### src/rtl/inst_queue.sv
// Multi-lane in-order instruction queue: enqueues up to ENQ_W static instructions per
// cycle, tags each with a sequential id and exposes the DEQ_W oldest entries.
package inst_queue_pkg;
  typedef struct packed {
    logic [31:0] pc;
    logic [31:0] insn;
    logic        valid;
  } si_t;

  typedef struct packed {
    si_t         si;
    logic [19:0] id;
    logic        fault;
    logic        valid;
  } di_t;
endpackage

module inst_queue
  import inst_queue_pkg::*;
#(
  parameter int DEPTH = 8,
  parameter int ENQ_W = 2,
  parameter int DEQ_W = 2,
  parameter int ID_W  = 20
) (
  input  logic                       clk_i,
  input  logic                       rst_i,
  input  logic                       flush_i,
  input  logic [ENQ_W-1:0]           enq_valid_i,
  input  si_t                        enq_si_i [ENQ_W],
  output logic                       enq_ready_o,
  output logic [DEQ_W-1:0]           deq_valid_o,
  output di_t                        deq_di_o [DEQ_W],
  input  logic [DEQ_W-1:0]           deq_ready_i,
  output logic [$clog2(DEPTH):0]     count_o,
  output logic [ID_W-1:0]            next_id_o
);

  localparam int PW = $clog2(DEPTH);
  localparam int CW = PW + 1;
  localparam logic [CW-1:0] ENQ_LIMIT = CW'(DEPTH - ENQ_W);

  logic [PW-1:0]   head_reg;
  logic [PW-1:0]   tail_reg;
  logic [CW-1:0]   count_reg;
  logic [ID_W-1:0] next_id_reg;

  di_t             mem [DEPTH];
  di_t             enq_di [ENQ_W];
  logic [DEQ_W-1:0] deq_fire;
  logic            enq_fire;
  logic [CW-1:0]   enq_acc;
  logic [CW-1:0]   deq_num;

  // Readiness looks only at the registered count, so same-cycle dequeues never help.
  assign enq_ready_o = (count_reg <= ENQ_LIMIT);
  assign enq_fire    = enq_ready_o & ~flush_i;
  assign count_o     = count_reg;
  assign next_id_o   = next_id_reg;

  genvar gi;
  generate
    for (gi = 0; gi < ENQ_W; gi++) begin : g_enq
      assign enq_di[gi] = '{si:    enq_si_i[gi],
                            id:    next_id_reg + ID_W'(gi),
                            fault: ~enq_si_i[gi].valid,
                            valid: 1'b0};
    end

    for (gi = 0; gi < DEQ_W; gi++) begin : g_deq
      assign deq_valid_o[gi] = (CW'(gi) < count_reg);
      assign deq_di_o[gi]    = deq_valid_o[gi] ? mem[head_reg + PW'(gi)] : '0;
      // A lane is taken only when every older lane is also taken.
      assign deq_fire[gi]    = deq_valid_o[gi] & (&deq_ready_i[gi:0]);
    end
  endgenerate

  always_comb begin
    enq_acc = '0;
    deq_num = '0;
    if (enq_fire) begin
      for (int l = 0; l < ENQ_W; l++) begin
        enq_acc = enq_acc + CW'(enq_valid_i[l]);
      end
    end
    for (int i = 0; i < DEQ_W; i++) begin
      deq_num = deq_num + CW'(deq_fire[i]);
    end
  end

  always_ff @(posedge clk_i) begin
    if (enq_fire) begin
      for (int l = 0; l < ENQ_W; l++) begin
        if (enq_valid_i[l]) begin
          mem[tail_reg + PW'(l)] <= enq_di[l];
        end
      end
    end
  end

  always_ff @(posedge clk_i or posedge rst_i) begin
    if (rst_i) begin
      head_reg    <= '0;
      tail_reg    <= '0;
      count_reg   <= '0;
      next_id_reg <= '0;
    end else if (flush_i) begin
      head_reg    <= tail_reg;
      count_reg   <= '0;
    end else begin
      head_reg    <= head_reg + PW'(deq_num);
      tail_reg    <= tail_reg + PW'(enq_acc);
      count_reg   <= count_reg + enq_acc - deq_num;
      next_id_reg <= next_id_reg + ID_W'(enq_acc);
    end
  end

  always_ff @(posedge clk_i) begin
    if (!rst_i) begin
      assert ((enq_valid_i & (enq_valid_i + ENQ_W'(1))) == '0)
        else $error("inst_queue: enq_valid_i is not a prefix mask");
    end
  end

endmodule

### config.mk
export PLATFORM = ihp-sg13g2
export DESIGN_NAME = inst_queue
export DESIGN_NICKNAME = d
export VERILOG_FILES = /design/src/rtl/inst_queue.sv
export SDC_FILE = /design/constraint.sdc
export NUM_CORES = 2
export LEC_CHECK = 0
export BUFFER_PORTS_ARGS = -buffer_cell sg13g2_buf_4
export CORE_ASPECT_RATIO = 0.75
export CORE_MARGIN = 18
export CORE_UTILIZATION = 56
export CTS_BUF_LIST = sg13g2_buf_4 sg13g2_buf_8
export CTS_CLUSTER_SIZE = 7
export DETAILED_ROUTE_END_ITERATION = 10
export GPL_TIMING_DRIVEN = 0
export PLACE_DENSITY = 0.82
export SETUP_SLACK_MARGIN = 0.3
export SLEW_MARGIN = 20
export SYNTH_ARGS = -nofsm -noshare
export SYNTH_HDL_FRONTEND = slang
export SYNTH_SLANG_ARGS = --single-unit
### constraint.sdc
create_clock -name clk_i -period 1.4 [get_ports clk_i]
set_input_delay 0.21 -clock clk_i [delete_from_list [all_inputs] [get_ports clk_i]]
set_output_delay 0.21 -clock clk_i [all_outputs]
set_load 0.01 [all_outputs]
After elaboration in Yosys (flattened, before gate mapping)

Memory sizes are Yosys's and may differ from the RTL's.
Cells that the tools add are included.

Register bits: 30
RAM bits: 688
Bits of input ports: 137
Output and inout bits: 201
Word-level logic and storage cells: 36
Memories kept: 1

Memory list:

| name | depth | width | read ports | clocked after Yosys merged registers in | wr ports | line | RTL |
|---|---|---|---|---|---|---|---|
| mem  | 8     | 86    | 2          | 0                                       | 2        | 48   | `di_t mem [DEPTH];` |

$add $sub $neg: 10
$lt $le $gt $ge: 3
Multiplexer cells: 11
Bitwise gates (word level): 6
Reductions and logical operators: 1

Operators with widths:

| cell                                                           | number |
|---|---|
| two-way mux 87 bit                                             | 2 |
| adder 20 x 1 -> 20 bit, second input constant                  | 1 |
| adder 20 x 4 -> 20 bit                                         | 1 |
| less-than comparator 1 x 4 -> 1 bit, first input constant      | 2 |
| two-way mux 4 bit                                              | 2 |
| adder 3 x 1 -> 3 bit, second input constant                    | 2 |
| two-way mux 1 bit                                              | 6 |
| adder 1 x 1 -> 2 bit                                           | 2 |
| adder 4 bit                                                    | 1 |
| less-or-equal comparator 4 x 3 -> 1 bit, second input constant | 1 |
| subtractor 4 x 2 -> 4 bit                                      | 1 |
| adder 3 x 2 -> 3 bit                                           | 1 |
| adder 3 bit                                                    | 1 |
| bitwise AND 1 bit                                              | 3 |
| two-way mux 3 bit                                              | 1 |
| inverter 1 bit                                                 | 3 |
| AND reduction 2 bit                                            | 1 |

Logic depth before layout (Yosys ltp)

Depth in word-level cells: 6
Mapped depth: 11
Gate-level depth less buffers: 8

Worst setup path after synthesis

Ideal clock, no wire load.

Path kind: reg-to-reg
Start: register count_reg[0], in the netlist count_o[0]
End: register next_id_reg[11], in the netlist next_id_o[11]
Library setup time: 126 ps
Arrival time: 1206 ps
Setup slack: 68 ps
Cell stages (with the launch flop): 12
Buffers on the path: 6
Cell sequence: dfrbpq_1 buf_8 and3_2 buf_4 buf_8 buf_8 nor4_2 buf_4 nand3_1 buf_4 nor2_1 xor2_1

Longest elaborated chain between the ends: 4

RTL lines:

| what                                    | line | RTL |
|---|---|---|
| start, declared                         | 45   | `logic [CW-1:0] count_reg;` |
| start signal, assigned                  | 113  | `count_reg <= count_reg + enq_acc - deq_num;` |
| less-or-equal comparator 4 x 3 -> 1 bit | 56   | `assign enq_ready_o = (count_reg <= ENQ_LIMIT);` |
| bitwise AND 1 bit                       | 57   | `assign enq_fire = enq_ready_o & ~flush_i;` |
| two-way mux 4 bit                       | 81   | `if (enq_fire) begin` |
| adder 20 x 4 -> 20 bit                  | 114  | `next_id_reg <= next_id_reg + ID_W'(enq_acc);` |
| end signal, assigned                    | 114  |  |
| end, declared                           | 46   | `logic [ID_W-1:0] next_id_reg;` |

Every way passes these cells.
A chain may end at the register's enable or synchronous reset.

==> flow_summary.yaml <==
pwr:
  peakVddDrop_mv: 39.4
  p_sw_uw: 53500
  power.density_nw_per_um2: 1250
  seqPwrFrac_pct: 33.6
  p_sw_share_pct: 38.2
  power.internal_uw: 86500
  p_comb_share_pct: 56.6
  p_leak_uw: 3.33
  pwr-share-clk_pct: 9.7
cts:
  clkTransAtPathRegs_ps: 30
  htreeDepth: 4
  clk_latency_ps: 440
  clock_tree.buffer_depth: 3
  cts_tree: "done"
  cts_hold_buf: 0
  cts_sinks: 718
  root_buffer: "buf_8"
  cts_buffers: 120
critical_path:
  path_delay_family: "buffers and inverters"
  arrival_ps: 2100
  crit_buf_inv: 6
  r2r_start: "count_o[2]"
  slowest_delay_ps: 490
  crit_path_start: "head_reg[0]"
  slowest_stage: "a221oi_1"
  ff2ff_path_depth: 14
  crit_top_cell: "buf_16"
  critPathCaptureType: "primary output"
  cp-start-kind: "flop"
  critPathKind: "reg -> out"
  path_depth: 9
  cp_max_fo: 6
  crit_required_ps: 1190
  crit_chain: "buf_16 -> buf_16 -> buf_16 -> buf_16 -> buf_16 -> mux2_1 -> a22oi_1 -> a221oi_1 -> buf_4"
global_route:
  grt_start_max_net_pins: 17
  grt_usage_pct: 24.2
  antenna_found_initial: 4
  grt_pass1_wl_mm: 448
  grt_pass1_vias: 45900
  grt-ovfl-total: 0
min_path:
  hp-start: "deq_ready_i[0]"
  holdCritPathClass: "in -> reg"
  min_path_cells: 4
place:
  dpl.hpwl_mm: 233
  gp_congestion: 0.549
  port_buffers: 202
synthesis:
  synth-simple-area-share_pct: 5.90
  synth.ff_latch_count: 718
  synthesis.area_um2: 80600
  synth_top_area_share_pct: 43.6
  synth_compound_area_share_pct: 20.3
  synthCells: 4563
  synth_xor_xnor_area_share_pct: 0.684
  ys_types: 40
  synth.largest_area_cell: "dfrbpq_1"
  ys.flop_type: "dfrbpq_1"
  synth_comb_area_leader: "compound AO/OA/AOI/OAI gates"
  seq_area_frac_synth_pct: 43.6
  ys_warn_count: 1
  synth_area_leaders: "dfrbpq_1 (44%), mux4_1 (16%), a22oi_1 (9.2%)"
  yosys-top-cells-count: "o21ai_1 (730), dfrbpq_1 (718), a22oi_1 (681)"
  synthMuxAreaShare_pct: 15.7
  avgSynthCellArea_um2: 17.7
  yosysMostFrequentCell: "o21ai_1"
route:
  route.detailed.drc: 0
  wl_metal4_mm: 104
  wl_metal3_mm: 151
  wirelength_metal2_mm: 128
  wl_per_cell_um: 66.2
  drtIter0Drc: 11800
  wl_mm: 416
  dr.pass1.iters: 10
  vias: 57800
  ant_nets: 0
  viasPerCell: 9.20
die:
  chipHeight_um: 365
  rows: 86
  io_pins: 338
  core_area_um2: 142000
  tapCellCount: 0
  start_util_pct: 56.7
  dieArea_um2: 173000
  die_width_um: 474
status:
  violations: "fanout limit, setup timing"
  run_status: "finished with violations"
finish:
  drive_above_1_share_pct: 24.9
  utilization_pct: 78.6
  largest_reg_flops: 688
  area_growth_pct: 38.7
  regMostFlops: "mem"
  layout.nets: 6388
sta:
  worstMarginPinSlew_ps: 584
  maxSlewViolCount: 0
  setup_ws_ps: -914
  skew_ps: 25.3
  hold_viol: 0
  setup_viol: 886
  rsz0062_at_grt: "true"
  period_minus_slack_ps: 2310
  clock.fmax_mhz: 432
  timing.hold.ws_ps: 62.6
  drv_fanout: 1
  period_share_pct: 165
  relSlewSlack_pct: 76.7
run:
  cap_violations: 0
-- worst register-to-register path, delay by kind of cell, from the launching register on --
kind	cells	stage delay, ps
buffers and inverters	10	1180
and+or+nand+nor	2	370
DFF	1	190
AOI/OAI and AO/OA	2	320
-- cell type report --
type,count,area [um^2]
diodes,4,21.8
plain buffers,630,12300
clock buffers,129,3040
clock inverters,20,109
fillers,4244,30500
inverters,606,3310
multi-input cells,2607,35900
flip-flops and latches,718,35200
tie cells,690,5010
repair buffers,878,17000
-- metrics by stage --
step	instances	setup TNS, ps	setup slack, ps	cell area [um^2]	power (uW)
after floorplan	5251	0	111	87800	75300
after detailed placement	5841	-826200	-1500	93500	97000
after global routing	6282	-493560	-900	112000	139000
after global placement	5453	-135670	-758	90700	92500
after CTS	6069	-359350	-693	104000	120000
final	6282	-460890	-914	112000	140000
-- power groups by stage --
stage | Combinational, uW | Sequential, uW | Clock, uW
finish | 79300 | 47100 | 13600
detailed placement | 52100 | 45000 | 0
global route | 78300 | 47000 | 13700
global placement | 47900 | 44600 | 0
floorplan | 31800 | 43500 | 0
CTS | 62800 | 44800 | 12300
-- final timing paths --
kind,to,slack (ps)
min,head_reg[2],60
max,deq_di_o[9],-910
max reg2reg,mem[1][53],-820
min in group asynchronous,next_id_o[19],390
max in group asynchronous,next_id_o[10],460
min reg2reg,mem[7][41],310
-- per-layer routing --
layer / global-route usage, % / share of wire [%]
Metal5: 4.30 / 8.0
Metal4: 10.6 / 25
Metal3: 37.2 / 36
Metal2: 45.8 / 31
-- kinds of logic (layout without fill, tap and decap cells) --
family	Yosys count	after routing
AO/OA/AOI/OAI	1662	1662
buffers and inverters	1236	2263
flip-flops	718	718
AND/OR/NAND/NOR	572	572
multiplexers	335	335
XOR/XNOR	38	38
other	2	694
-- placed cells by master (no fill, tap or decap), drive strengths merged, types with 7 or more instances in the layout --
cell / instances
dfrbpq: 718
mux4: 328
o21ai: 730
nor3: 18
nand2b: 98
xor2: 14
a22oi: 681
a21oi: 238
or2: 11
a221oi: 10
buf: 1637
tiehi: 688
xnor2: 24
nand3: 15
inv: 626
nor2: 145
nor2b: 12
nand2: 217
nand4: 15
mux2: 7
nor4: 24
-- timing repair --
action	CTS	global route
endpoints found under the hold margin	0	0
gates resized for setup	1007	587
endpoints found under the setup margin	893	893
setup buffers	79	209
pin swaps	99	150
No activity file was read; power rests on OpenSTA's default activity.
